[config.mk]
export PLATFORM = ihp-sg13g2
export DESIGN_NAME = mac_sequencer_flat
export DESIGN_NICKNAME = d
export VERILOG_FILES = /design/src/rtl/mac_sequencer_if.sv /design/src/rtl/mac_sequencer.sv /design/src/flat_wrapper.sv
export SDC_FILE = /design/constraint.sdc
export NUM_CORES = 1
export LEC_CHECK = 0
export BUFFER_PORTS_ARGS = -buffer_cell sg13g2_buf_2
export CORE_ASPECT_RATIO = 1.5
export CORE_MARGIN = 30
export CORE_UTILIZATION = 29
export DETAILED_ROUTE_END_ITERATION = 8
export SLEW_MARGIN = 20
export SYNTH_ARGS = -nofsm -noshare
export SYNTH_HDL_FRONTEND = slang
export SYNTH_SLANG_ARGS = --single-unit
export TNS_END_PERCENT = 50
[constraint.sdc]
create_clock -name clk -period 1.35 [get_ports clk]
set_input_delay 0.27 -clock clk [delete_from_list [all_inputs] [get_ports clk]]
set_output_delay 0.27 -clock clk [all_outputs]
set_load 0.02 [all_outputs]
[src/rtl/mac_sequencer_if.sv]
// Memory and MAC datapath bus of the matrix-multiply sequencer.
// The master side is the sequencer; the slave side is the A/B/C memories plus the MAC unit.
interface mac_sequencer_if #(
    parameter int unsigned ADDR_W = 4,
    parameter int unsigned ACC_W  = 16
) ();
    logic [ADDR_W-1:0] a_addr;
    logic              a_re;
    logic [7:0]        a_rdata;
    logic [ADDR_W-1:0] b_addr;
    logic              b_re;
    logic [7:0]        b_rdata;
    logic [7:0]        mplier;
    logic [7:0]        mcand;
    logic              mac_clr;
    logic              mac_en;
    logic [ACC_W-1:0]  mac_dout;
    logic [ADDR_W-1:0] c_addr;
    logic              c_we;
    logic [ACC_W-1:0]  c_wdata;

    modport master (
        output a_addr, a_re, b_addr, b_re,
        input  a_rdata, b_rdata,
        output mplier, mcand, mac_clr, mac_en,
        input  mac_dout,
        output c_addr, c_we, c_wdata
    );

    modport slave (
        input  a_addr, a_re, b_addr, b_re,
        output a_rdata, b_rdata,
        input  mplier, mcand, mac_clr, mac_en,
        output mac_dout,
        input  c_addr, c_we, c_wdata
    );
endinterface

[src/rtl/mac_sequencer.sv]
// Sequences one shared 8x8 MAC to compute C = A x B for NxN unsigned 8-bit matrices.
// Per element: CLR, N RUN reads, DRAIN for the last product, WB of the dot product.
module mac_sequencer #(
    parameter int unsigned N      = 4,
    parameter int unsigned ADDR_W = 4,
    parameter int unsigned ACC_W  = 16
) (
    input  logic            clk,
    input  logic            aclr,
    input  logic            start,
    output logic            busy,
    output logic            done,
    mac_sequencer_if.master bus
);
    localparam int unsigned IDX_W = 4;
    localparam logic [IDX_W-1:0] LAST = IDX_W'(N - 1);

    typedef enum logic [2:0] {StIdle, StClr, StRun, StDrain, StWb, StDone} state_e;

    state_e            state_q;
    logic [IDX_W-1:0]  i_q, j_q, k_q;
    logic              rd_valid_q;
    logic              busy_q, done_q, a_re_q, b_re_q, mac_clr_q, c_we_q;
    logic [ADDR_W-1:0] a_addr_q, b_addr_q, c_addr_q;

    function automatic logic [ADDR_W-1:0] lin(input logic [IDX_W-1:0] r,
                                              input logic [IDX_W-1:0] c);
        return ADDR_W'(32'(r) * N + 32'(c));
    endfunction

    always_ff @(posedge clk or negedge aclr) begin
        if (!aclr) begin
            state_q    <= StIdle;
            i_q        <= '0;
            j_q        <= '0;
            k_q        <= '0;
            rd_valid_q <= 1'b0;
            busy_q     <= 1'b0;
            done_q     <= 1'b0;
            a_re_q     <= 1'b0;
            b_re_q     <= 1'b0;
            mac_clr_q  <= 1'b0;
            c_we_q     <= 1'b0;
            a_addr_q   <= '0;
            b_addr_q   <= '0;
            c_addr_q   <= '0;
        end else begin
            rd_valid_q <= a_re_q;
            unique case (state_q)
                StIdle: begin
                    if (start) begin
                        state_q   <= StClr;
                        i_q       <= '0;
                        j_q       <= '0;
                        busy_q    <= 1'b1;
                        mac_clr_q <= 1'b1;
                    end
                end
                StClr: begin
                    mac_clr_q <= 1'b0;
                    k_q       <= '0;
                    a_re_q    <= 1'b1;
                    b_re_q    <= 1'b1;
                    a_addr_q  <= lin(i_q, '0);
                    b_addr_q  <= lin('0, j_q);
                    state_q   <= StRun;
                end
                StRun: begin
                    // k_q is the index whose reads are on the bus this cycle
                    if (k_q == LAST) begin
                        a_re_q  <= 1'b0;
                        b_re_q  <= 1'b0;
                        state_q <= StDrain;
                    end else begin
                        k_q      <= k_q + 1'b1;
                        a_addr_q <= lin(i_q, k_q + 1'b1);
                        b_addr_q <= lin(k_q + 1'b1, j_q);
                    end
                end
                StDrain: begin
                    c_we_q   <= 1'b1;
                    c_addr_q <= lin(i_q, j_q);
                    state_q  <= StWb;
                end
                StWb: begin
                    c_we_q <= 1'b0;
                    if (j_q == LAST) begin
                        j_q <= '0;
                        i_q <= i_q + 1'b1;
                    end else begin
                        j_q <= j_q + 1'b1;
                    end
                    if (i_q == LAST && j_q == LAST) begin
                        state_q <= StDone;
                        busy_q  <= 1'b0;
                        done_q  <= 1'b1;
                    end else begin
                        state_q   <= StClr;
                        mac_clr_q <= 1'b1;
                    end
                end
                StDone: begin
                    done_q  <= 1'b0;
                    state_q <= StIdle;
                end
                default: state_q <= StIdle;
            endcase
        end
    end

    assign busy        = busy_q;
    assign done        = done_q;
    assign bus.a_re    = a_re_q;
    assign bus.b_re    = b_re_q;
    assign bus.a_addr  = a_addr_q;
    assign bus.b_addr  = b_addr_q;
    assign bus.mac_clr = mac_clr_q;
    assign bus.mac_en  = rd_valid_q;
    assign bus.mplier  = rd_valid_q ? bus.a_rdata : 8'd0;
    assign bus.mcand   = rd_valid_q ? bus.b_rdata : 8'd0;
    assign bus.c_we    = c_we_q;
    assign bus.c_addr  = c_addr_q;
    // MAC output settles at the end of DRAIN, so the write data is taken live in WB
    assign bus.c_wdata = c_we_q ? bus.mac_dout : '0;
endmodule

[src/flat_wrapper.sv]
// flat-port wrapper written by rule: the top's interface ports become plain ports
module mac_sequencer_flat 
#(
    parameter int unsigned N      = 4,
    parameter int unsigned ADDR_W = 4,
    parameter int unsigned ACC_W  = 16
)
  (clk, aclr, start, busy, done, bus_a_addr, bus_a_re, bus_b_addr, bus_b_re, bus_a_rdata, bus_b_rdata, bus_mplier, bus_mcand, bus_mac_clr, bus_mac_en, bus_mac_dout, bus_c_addr, bus_c_we, bus_c_wdata);
  mac_sequencer_if #(.ADDR_W(ADDR_W), .ACC_W(ACC_W)) bus_i ();
  input  logic clk;
  input  logic aclr;
  input  logic start;
  output logic busy;
  output logic done;
  output wire logic [$bits(bus_i.a_addr)-1:0] bus_a_addr;
  output wire logic [$bits(bus_i.a_re)-1:0] bus_a_re;
  output wire logic [$bits(bus_i.b_addr)-1:0] bus_b_addr;
  output wire logic [$bits(bus_i.b_re)-1:0] bus_b_re;
  input wire logic [$bits(bus_i.a_rdata)-1:0] bus_a_rdata;
  input wire logic [$bits(bus_i.b_rdata)-1:0] bus_b_rdata;
  output wire logic [$bits(bus_i.mplier)-1:0] bus_mplier;
  output wire logic [$bits(bus_i.mcand)-1:0] bus_mcand;
  output wire logic [$bits(bus_i.mac_clr)-1:0] bus_mac_clr;
  output wire logic [$bits(bus_i.mac_en)-1:0] bus_mac_en;
  input wire logic [$bits(bus_i.mac_dout)-1:0] bus_mac_dout;
  output wire logic [$bits(bus_i.c_addr)-1:0] bus_c_addr;
  output wire logic [$bits(bus_i.c_we)-1:0] bus_c_we;
  output wire logic [$bits(bus_i.c_wdata)-1:0] bus_c_wdata;
  assign bus_a_addr = bus_i.a_addr;
  assign bus_a_re = bus_i.a_re;
  assign bus_b_addr = bus_i.b_addr;
  assign bus_b_re = bus_i.b_re;
  assign bus_i.a_rdata = bus_a_rdata;
  assign bus_i.b_rdata = bus_b_rdata;
  assign bus_mplier = bus_i.mplier;
  assign bus_mcand = bus_i.mcand;
  assign bus_mac_clr = bus_i.mac_clr;
  assign bus_mac_en = bus_i.mac_en;
  assign bus_i.mac_dout = bus_mac_dout;
  assign bus_c_addr = bus_i.c_addr;
  assign bus_c_we = bus_i.c_we;
  assign bus_c_wdata = bus_i.c_wdata;
  mac_sequencer #(.N(N), .ADDR_W(ADDR_W), .ACC_W(ACC_W)) u_core (.clk(clk), .aclr(aclr), .start(start), .busy(busy), .done(done), .bus(bus_i));
endmodule
==> results.md, run 1 <==
- Crit path max fanout: 8
- Initial Util: roughly 29%
- Syn Nets: 241
- Cell count after synthesis: 206
- TritonCTS Sinks: 31
- Rel. slew slack: 89.4%
- Cell Area, Synth: 3240 um2
- Worst hold path class: reg2reg
- Worst vdd ir: between 0.0015 and 0.002 V
- Number of global-route vias before repair: 1665
- FF+latch count, synth: 31
- Postcts setup bufs: 0
- Area growth, synth to finish: 27.3%
- Unrepaired setup endpoints after global routing: false
- IO Count: 86
- Crit-path leading delay family: simple AND/OR/NAND/NOR gates
- Gp weighted congestion: roughly 0.57
- Overflow left after global routing: 0
- Final nets: 344
- Row count: 34
- Crit Path Class: reg2reg
- DR DRC count: 0
- DR WL/cell: approximately 27 um
- CTS tree: done
- Synth unique cells: 28
- Synth warn: 1
- End-of-flow core utilization: 37.4%
- Hold Crit Depth: 0
- Max Root-Sink Buffers: 2
- Die Ht: about 190 um
- Hold_sp: u_core.bus.a_re$_DFFE_PN0P_
- Num CTS Buffers: 9
- Clock Skew: 3.56 ps
- Total track usage: 4.12%
- Slowest stage delay, CP: approximately 250 ps
- Critical Path RT: 1450 ps
- Post-route clock period utilization: 87.4%
- Fin. max-slew vios: 0
- Hold Fails Final Rpt: 0
- Final cell count without fillers: just over 300
- Worst R2R Path Depth: 5
- Status: finished, final reports clean
- Clock root cell: buf_4
- Die width: 146 um
- Setup TNS: 0 ps
- Hold endpoint: u_core.bus.mac_en$_DFF_PN0_
- Reg-to-reg critical path endpoint: u_core.bus.b_addr[1]$_DFFE_PN0P_
- Share of cells above drive strength 1: a little under a third
- DRT iter0 DRCs: 59
- Power per cell area: 405 nW/um2
- Setup-failing EPs final: 0
- Pleak: 0.453 uW
- Syn avg cell area: between 15 and 20 um2
- Initial antenna violation count: 0
- Flop2flop setup slack: 170 ps
- DR vias: ~1.7k
- Max-fanout violation count: 0
- Htree depth: 3
- # fillers: 731
- Vias/cell: 5.37
- Post-cts resize count: 0
- Hold slack: 252 ps
- Placed Cells: just under 300
- DRT antenna net count: 0
- DR pass1 iterations: 4
- CP endpoint kind: register
- Diodes inserted: 0
- Fmax: 848 MHz
- Worst Path Buf+Inv: 1
- Core Box Area: 11000 um2
- Total power: 1670 uW
- Crit path launch type: register
- TAP cells: 0
- Worst path slowest cell: dfrbpq_1
- CP Cell Sequence: nand2_1 > or3_1 > a21oi_2 > buf_1 > mux2_1
- Critical R2R Launch: u_core.bus.a_addr[0]$_DFFE_PN0P_
- Largest net degree at the start of global routing: 9
- Post-detail-place hpwl: 7140 um
- Worst EP arrival: 1280 ps
- Port buffer count: 85
- Clock latency on the worst-skew pair: 220 ps
- CTS Hold Bufs: 0
- Top FF cell, synth: dfrbpq_1
- MaxCap Viol Count: 0
- Die area: between 20000 and 30000 um2
- Worst slew pin tran: 266 ps
- Final wirelength: 8410 um
- Final min period: 1180 ps
- Post-synthesis sequential area ratio: 46.9%
- Clock-pin slew on the worst setup and hold paths: 40 ps
- First-pass GRT wire length: about 12000 um
[cells by family after synthesis]
group / share of synthesized area, %
buffers and inverters: 7.78
flip-flops: 46.9
AND/OR/NAND/NOR: 24.1
multiplexers: 5.10
XOR/XNOR: 4.48
AO/OA/AOI/OAI: 11.7
[cells in the mapped netlist, types with 5 or more instances]
| cell | n | area share, % |
|---|---|---|
| and2_1 | 33 | 9.2 |
| dfrbpq_1 | 31 | 47 |
| nand2_1 | 21 | 4.7 |
| o21ai_1 | 18 | 5.0 |
| nor2_1 | 14 | 3.1 |
| inv_1 | 13 | 2.2 |
| a21oi_1 | 8 | 2.2 |
| buf_1 | 8 | 1.8 |
| mux2_1 | 8 | 4.5 |
| xnor2_1 | 8 | 3.6 |
| a22oi_1 | 6 | 2.0 |
| nor3_1 | 6 | 1.7 |
| a21o_1 | 5 | 2.0 |
[stage by stage]
stage / worst slack (ps) / area, um2
global route: 56.5 / 4130
CTS: 167 / 4130
global placement: 214 / 3990
floorplan: 305 / 3240
finish: 170 / 4130
detailed placement: 174 / 3990
[worst max path at each step]
stage / start / endpoint / slack, ps / cells after the start
after global placement: u_core.bus.a_addr[0]$_DFFE_PN0P_ / u_core.bus.b_addr[1]$_DFFE_PN0P_ / 210 / 5
after CTS: u_core.bus.a_addr[1]$_DFFE_PN0P_ / u_core.bus.b_addr[1]$_DFFE_PN0P_ / 170 / 5
after detailed placement: u_core.bus.a_addr[0]$_DFFE_PN0P_ / u_core.bus.b_addr[0]$_DFFE_PN0P_ / 170 / 5
after floorplan: u_core.bus.a_addr[1]$_DFFE_PN0P_ / u_core.bus.b_addr[1]$_DFFE_PN0P_ / 300 / 5
final: u_core.bus.a_addr[0]$_DFFE_PN0P_ / u_core.bus.b_addr[1]$_DFFE_PN0P_ / 170 / 5
after global routing: u_core.bus.a_addr[0]$_DFFE_PN0P_ / u_core.bus.b_addr[1]$_DFFE_PN0P_ / 60 / 5
[cells in the final DEF, fill, tap and decap left out]
master,instances
nand3b_1,1
o21ai_1,18
buf_4,9
a22oi_1,6
a21o_1,5
mux2_1,8
or2_1,3
mux2_2,1
xor2_1,2
a21oi_2,1
nand2_1,21
nor3_1,6
or3_1,1
nor4_1,2
xnor2_1,8
dfrbpq_1,31
a21oi_1,8
nand3_1,2
and3_1,1
nor4_2,1
nand2b_1,3
nor2b_1,2
and2_1,33
inv_1,14
nor2_1,14
buf_2,85
buf_1,22
[flip-flops by register name, indices dropped and copies added, names as in the netlist]
signal              cells
u_core.bus.a_re         1
u_core.done             1
u_core.k_q              2
u_core.bus.c_we         1
u_core.j_q              4
u_core.bus.mac_en       1
u_core.bus.b_addr       4
u_core.busy             1
u_core.bus.mac_clr      1
u_core.i_q              4
u_core.bus.c_addr       4
u_core.state_q          3
u_core.bus.a_addr       4
[area by class of cell]
type	instances	area, um2	area share, %
Clock buffer	9	131	3.17
Clock inverter	1	5.44	0.132
Inverter	13	70.8	1.72
Multi-Input combinational cell	147	1470	35.6
Sequential cell	31	1520	36.8
Timing Repair Buffer	107	931	22.6
[report_power, final]
part           switching (uW)  internal (uW)
Combinational            20.0           27.0
Sequential                  0           1170
Clock                     204            245
Total                     224           1450
[metal layers]
metal	global-route usage [%]	up-vias	routed length (um)
Metal5	0	-	0
Metal4	0	0	76
Metal3	5.39	8	2980
Metal2	11.8	742	5350
Metal1	-	903	-
Power figures use the tool's default switching activity.
==> run 2: changes to the inputs <==
--- a/config.mk
+++ b/config.mk
@@ -10,6 +10,7 @@
 export CORE_MARGIN = 30
 export CORE_UTILIZATION = 29
 export DETAILED_ROUTE_END_ITERATION = 8
+export RECOVER_POWER = 50
 export SLEW_MARGIN = 20
 export SYNTH_ARGS = -nofsm -noshare
 export SYNTH_HDL_FRONTEND = slang
==> results.md, run 2 (synthesis results as in run 1) <==
- Status: finished, final reports clean
- Critical R2R Launch: u_core.bus.a_addr[0]$_DFFE_PN0P_
- Pleak: 0.453 uW (about the same)
- Crit path max fanout: 8 (unchanged)
- Worst EP arrival: 1280 ps (about the same)
- Fin. max-slew vios: 0 (unchanged)
- Htree depth: 3 (unchanged)
- IO Count: 86 (unchanged)
- Max Root-Sink Buffers: 2 (unchanged)
- First-pass GRT wire length: 12100 um (unchanged)
- Worst vdd ir: 0.00278 V (+53%)
- CP Cell Sequence: nand2_1 > or3_1 > a21oi_2 > buf_1 > mux2_1
- Overflow left after global routing: 0 (unchanged)
- Total track usage: 4.12% (unchanged)
- Core Box Area: 11000 um2 (unchanged)
- DR pass1 iterations: 4 (unchanged)
- Placed Cells: 298 (unchanged)
- Worst slew pin tran: 268 ps (+2.14 ps)
- Final worst slack: 171 ps (+0.634 ps)
- Final nets: 344 (unchanged)
- Clock latency on the worst-skew pair: 220 ps (about the same)
- Worst path slowest cell: dfrbpq_1
- Post-route clock period utilization: 87.4% (about the same)
- MaxCap Viol Count: 0 (unchanged)
- Number of global-route vias before repair: 1665 (unchanged)
- DR vias: 1662 (+0.54%)
- CTS tree: done
- Row count: 34 (unchanged)
- DRT iter0 DRCs: 61 (+3.4%)
- Postcts setup bufs: 0 (unchanged)
- Final Cell Area: 4080 um2 (-1.0%)
- Hold endpoint: u_core.bus.mac_en$_DFF_PN0_
- TAP cells: 0 (unchanged)
- Commonest cells after routing, fill and taps aside: 62 x buf_2, 45 x buf_1, 33 x and2_1
- Placed Area: 3990 um2 (unchanged)
- Hold_sp: u_core.bus.a_re$_DFFE_PN0P_
- Clock Skew: 3.60 ps (+0.0415 ps)
- Port buffer count: 85 (unchanged)
- Post-detail-place hpwl: 7140 um (unchanged)
- Worst slack, placed: 174 ps (unchanged)
- Share of cells above drive strength 1: 24.0% (-7.5 points)
- Hold Fails Final Rpt: 0 (unchanged)
- Crit path launch type: register
- Die area: 27700 um2 (unchanged)
- Unrepaired setup endpoints after global routing: false
- Final cell count without fillers: 308 (unchanged)
- DR WL/cell: 27.3 um (-0.18%)
- Clock root cell: buf_4
- Final min period: 1180 ps (-0.634 ps)
- Setup TNS: 0 ps (unchanged)
- Worst hold path class: reg2reg
- Crit Path Class: reg2reg
- CTS Hold Bufs: 0 (unchanged)
- Slowest stage delay, CP: 250 ps (about the same)
- End-of-flow core utilization: 37.0% (-0.38 points)
- Rel. slew slack: 89.3% (about the same)
- DRT antenna net count: 0 (unchanged)
- Num CTS Buffers: 9 (unchanged)
- Setup-failing EPs final: 0 (unchanged)
- Gp weighted congestion: 0.570 (unchanged)
- TritonCTS Sinks: 31 (unchanged)
- Max-fanout violation count: 0 (unchanged)
- Area growth, synth to finish: 26.0%
- Die width: 146 um (unchanged)
- Power per cell area: 409 nW/um2 (+1.0%)
- Clock-pin slew on the worst setup and hold paths: 40 ps (about the same)
- Diodes inserted: 0 (unchanged)
- Post-cts resize count: 0 (unchanged)
- Die Ht: 189 um (unchanged)
- CP endpoint kind: register
- Initial antenna violation count: 0 (unchanged)
- DR DRC count: 0 (unchanged)
- Initial Util: 29.3% (unchanged)
- Hold Crit Depth: 0 (unchanged)
- Final wirelength: 8400 um (-0.18%)
- Commonest non-fill, non-tap cell in the layout: buf_2
- Worst R2R Path Depth: 5 (unchanged)
- Flop2flop setup slack: 170 ps (about the same)
- Vias/cell: 5.40 (+0.54%)
- Critical Path RT: 1450 ps (about the same)
- Largest net degree at the start of global routing: 9 (unchanged)
- Reg-to-reg critical path endpoint: u_core.bus.b_addr[1]$_DFFE_PN0P_
- Fmax: 848 MHz (about the same)
-- run 2: cell count changes in the layout (fill, tap and decap cells not counted) --
cell and change:
buf_1 +23, buf_2 -23
-- run 2: worst max path at each step --
stage / from / to / slack [ps] / cells after the start
final: u_core.bus.a_addr[0]$_DFFE_PN0P_ / u_core.bus.b_addr[1]$_DFFE_PN0P_ / 170 / 5
after global routing: u_core.bus.a_addr[0]$_DFFE_PN0P_ / u_core.bus.b_addr[1]$_DFFE_PN0P_ / 60 / 5
after CTS: u_core.bus.a_addr[1]$_DFFE_PN0P_ / u_core.bus.b_addr[1]$_DFFE_PN0P_ / 170 / 5
after detailed placement: u_core.bus.a_addr[0]$_DFFE_PN0P_ / u_core.bus.b_addr[0]$_DFFE_PN0P_ / 170 / 5
after global placement: u_core.bus.a_addr[0]$_DFFE_PN0P_ / u_core.bus.b_addr[1]$_DFFE_PN0P_ / 210 / 5
after floorplan: u_core.bus.a_addr[1]$_DFFE_PN0P_ / u_core.bus.b_addr[1]$_DFFE_PN0P_ / 300 / 5
-- run 2: cell type report --
type | instances | area (um2)
fillers | 739 | 6960
multi-input cells | 147 | 1470
clock inverters | 1 | 5.44
repair buffers | 107 | 889
clock buffers | 9 | 131
flip-flops and latches | 31 | 1520
inverters | 13 | 70.8
-- run 2: worst max-delay path, delay by kind of cell (launching register included) --
kind | cells | cell delay, ps
AOI/OAI and AO/OA | 1 | 150
buffers and inverters | 1 | 150
DFF | 1 | 250
muxes | 1 | 170
and+or+nand+nor | 2 | 340
-- run 2: routing by layer --
metal   global-route usage (%)  routed length (um)
Metal5                       0                   0
Metal2                    11.8                5380
Metal4                       0                  23
Metal3                    5.39                2990
-- run 2: per-stage QoR --
step                      hold slack [ps]  total power (uW)
after detailed placement              247              1230
after global routing                  269              1730
after floorplan                       277              1190
after global placement                244              1230
after CTS                             257              1690
final                                 249              1670
-- run 2: power by group --
group          total, uW  switching, uW  internal (uW)
Sequential          1170              0           1170
Combinational       46.7           20.0           26.7
Clock                450            205            245
Total               1670            225           1450
==> run 3: changes to the inputs <==
--- a/config.mk
+++ b/config.mk
@@ -5,6 +5,7 @@
 export SDC_FILE = /design/constraint.sdc
 export NUM_CORES = 1
 export LEC_CHECK = 0
+export ABC_AREA = 1
 export BUFFER_PORTS_ARGS = -buffer_cell sg13g2_buf_2
 export CORE_ASPECT_RATIO = 1.5
 export CORE_MARGIN = 30
==> results.md, run 3 <==
- Share of the synthesized area in the top cell type: 48.0% (+1.1 points)
- Final nets: 376 (+9.3%)
- Commonest non-fill, non-tap cell in the layout: buf_2
- Top-count cell post-synth: inv_1
- Post-synthesis sequential area ratio: 48.0% (+1.1 points)
- CP endpoint kind: register
- Post-cts resize count: 0 (unchanged)
- DR WL/cell: 25.2 um (-7.7%)
- Fin. max-slew vios: 0 (unchanged)
- Worst Path Buf+Inv: 3 (+2)
- First-pass GRT wire length: 12500 um (+2.6%)
- Fmax: 861 MHz (+1.6%)
- Cell Area, Synth: 3160 um2 (-2.4%)
- Largest net degree at the start of global routing: 9 (unchanged)
- Rel. slew slack: 80.9% (-8.4 points)
- DR vias: 1757 (+5.7%)
- Port buffer count: 85 (unchanged)
- Cell count after synthesis: 240 (+17%)
- Worst path slowest cell: dfrbpq_1
- Diodes inserted: 0 (unchanged)
- Post-route clock period utilization: 86.0% (-1.4 points)
- Crit-path leading delay family: simple AND/OR/NAND/NOR gates
- DRT iter0 DRCs: 58 (-4.9%)
- Final worst slack: 189 ps (+18.3 ps)
- # fillers: 712 (-3.7%)
- Initial Util: 29.9% (+0.51 points)
- DR pass1 iterations: 4 (unchanged)
- Initial antenna violation count: 0 (unchanged)
- Status: finished, final reports clean
- MaxCap Viol Count: 0 (unchanged)
- Crit Path Class: reg2reg
- Synth unique cells: 24 (-14%)
- Area growth, synth to finish: 28.0%
- TritonCTS Sinks: 31 (unchanged)
- Setup-failing EPs final: 0 (unchanged)
- Critical Path RT: 1450 ps (about the same)
- Final wirelength: 8560 um (+1.9%)
- Hold Fails Final Rpt: 0 (unchanged)
- Max Root-Sink Buffers: 2 (unchanged)
- Final min period: 1160 ps (-18.3 ps)
- Clock latency on the worst-skew pair: 220 ps (about the same)
- Share of cells above drive strength 1: 24.7% (+0.68 points)
- FF+latch count, synth: 31 (unchanged)
- DR DRC count: 0 (unchanged)
- Crit path max fanout: 8 (unchanged)
- Worst slack, placed: 185 ps (+10.2 ps)
- Worst vdd ir: 0.00501 V (+80%)
- Total track usage: 4.23% (+0.11 points)
- Worst hold path class: reg2reg
- Number of global-route vias before repair: 1679 (+0.84%)
- Post-synth top cells: 57 x inv_1, 56 x nand2_1, 31 x dfrbpq_1
- Post-detail-place hpwl: 7420 um (+3.9%)
- Unrepaired setup endpoints after global routing: false
- Clock-pin slew on the worst setup and hold paths: 40 ps (about the same)
- Worst EP arrival: 1260 ps (-20 ps)
- Reg area: 1520 um2 (unchanged)
- Syn Nets: 275 (+14%)
- Syn avg cell area: 13.2 um2 (-16%)
- CP Cell Sequence: inv_8 > nand3_1 > inv_2 > o21ai_1 > nand2_2 > buf_1 > nor2_1 > a21oi_1
- Overflow left after global routing: 0 (unchanged)
- Hold_sp: u_core.bus.a_re$_DFFE_PN0P_
- Cells taking the most area after synthesis: dfrbpq_1 48%, nand2_1 13%, inv_1 9.8%
- Max-fanout violation count: 0 (unchanged)
- Postcts setup bufs: 0 (unchanged)
- Row count: 33 (-2.9%)
- Critical R2R Launch: u_core.state_q[2]$_DFFE_PN0P_
- Htree depth: 3 (unchanged)
- DRT antenna net count: 0 (unchanged)
- Vias/cell: 5.17 (-4.2%)
- Worst slew pin tran: 478 ps (+210 ps)
- Critical path launch point: u_core.state_q[2]$_DFFE_PN0P_
- Gp weighted congestion: 0.585 (+2.5%)
- Num CTS Buffers: 9 (unchanged)
- Top FF cell, synth: dfrbpq_1
- Cell taking the most area after synthesis: dfrbpq_1
- Power per cell area: 999 nW/um2 (+140%)
- Core Box Area: 10600 um2 (-4.0%)
- Die area: 27300 um2 (-1.5%)
- Synth warn: 1 (unchanged)
- Clock Skew: 3.80 ps (+0.197 ps)
- Setup TNS: 0 ps (unchanged)
- CTS Hold Bufs: 0 (unchanged)
- TAP cells: 0 (unchanged)
- Slowest stage delay, CP: 250 ps (about the same)
- Pleak: 0.424 uW (-6.4%)
- Multi-input gate area: 1200 um2 (-18%)
- Crit path launch type: register
- Die width: 145 um (-0.70%)
- IO Count: 86 (unchanged)
- CTS tree: done
- Clock root cell: buf_4
- Die Ht: 188 um (-0.81%)
- Commonest cells after routing, fill and taps aside: 66 x buf_2, 58 x inv_1, 56 x nand2_1
-- run 3: cell count changes after synthesis, moves of 5 or more --
cell and change:
a21o_1 -5, a21oi_1 +9, nand3_1 +6, nand2_1 +35, inv_1 +44, and2_1 -33, mux2_1 -8
-- run 3: cell type report --
type | instances | area share [%]
inverters | 62 | 9.18
flip-flops and latches | 31 | 37.5
clock inverters | 1 | 0.134
clock buffers | 9 | 3.23
multi-input cells | 140 | 29.6
repair buffers | 97 | 20.3
-- run 3: per-stage QoR --
step | total power, uW | util, % | cells | area (um2) | hold slack, ps
after floorplan | 3010 | - | 240 | 3160 | 267
after global placement | 3660 | 37.3 | 330 | 3960 | 230
after detailed placement | 3690 | 37.3 | 330 | 3960 | 232
after CTS | 4150 | 38.6 | 340 | 4090 | 243
after global routing | 4320 | 38.2 | 340 | 4050 | 248
final | 4050 | 38.2 | 340 | 4050 | 234
-- run 3: final timing paths --
kind | endpoint | slack (ps) | depth (start not counted)
max | u_core.bus.b_addr[0]$_DFFE_PN0P_ | 190 | 8
min | u_core.bus.mac_en$_DFF_PN0_ | 230 | 0
max reg2reg | u_core.bus.b_addr[0]$_DFFE_PN0P_ | 190 | 8
min reg2reg | u_core.bus.mac_en$_DFF_PN0_ | 230 | 0
max in group asynchronous | u_core.bus.a_addr[2]$_DFFE_PN0P_ | 740 | 2
min in group asynchronous | u_core.k_q[3]$_DFFE_PN0P_ | 320 | 1
-- run 3: layer usage --
metal,GRT usage (%),wire length [um],up-vias
Metal4,0,138,0
Metal1,-,-,953
Metal5,0,0,-
Metal3,7.27,4140,27
Metal2,9.90,4280,777
-- run 3: kinds of logic (layout without fill, tap and decap cells) --
family,count (synthesis),count (layout),synth area share [%]
buffers and inverters,69,169,13.9
AOI/OAI and AO/OA,34,34,10.0
and+or+nand+nor,101,101,25.8
DFF,31,31,48.0
xor gates and xnor gates,5,5,2.29
-- run 3: report_power, final --
group	internal, uW	switching [uW]
registers	1750	186
clock network	245	211
logic	569	1080
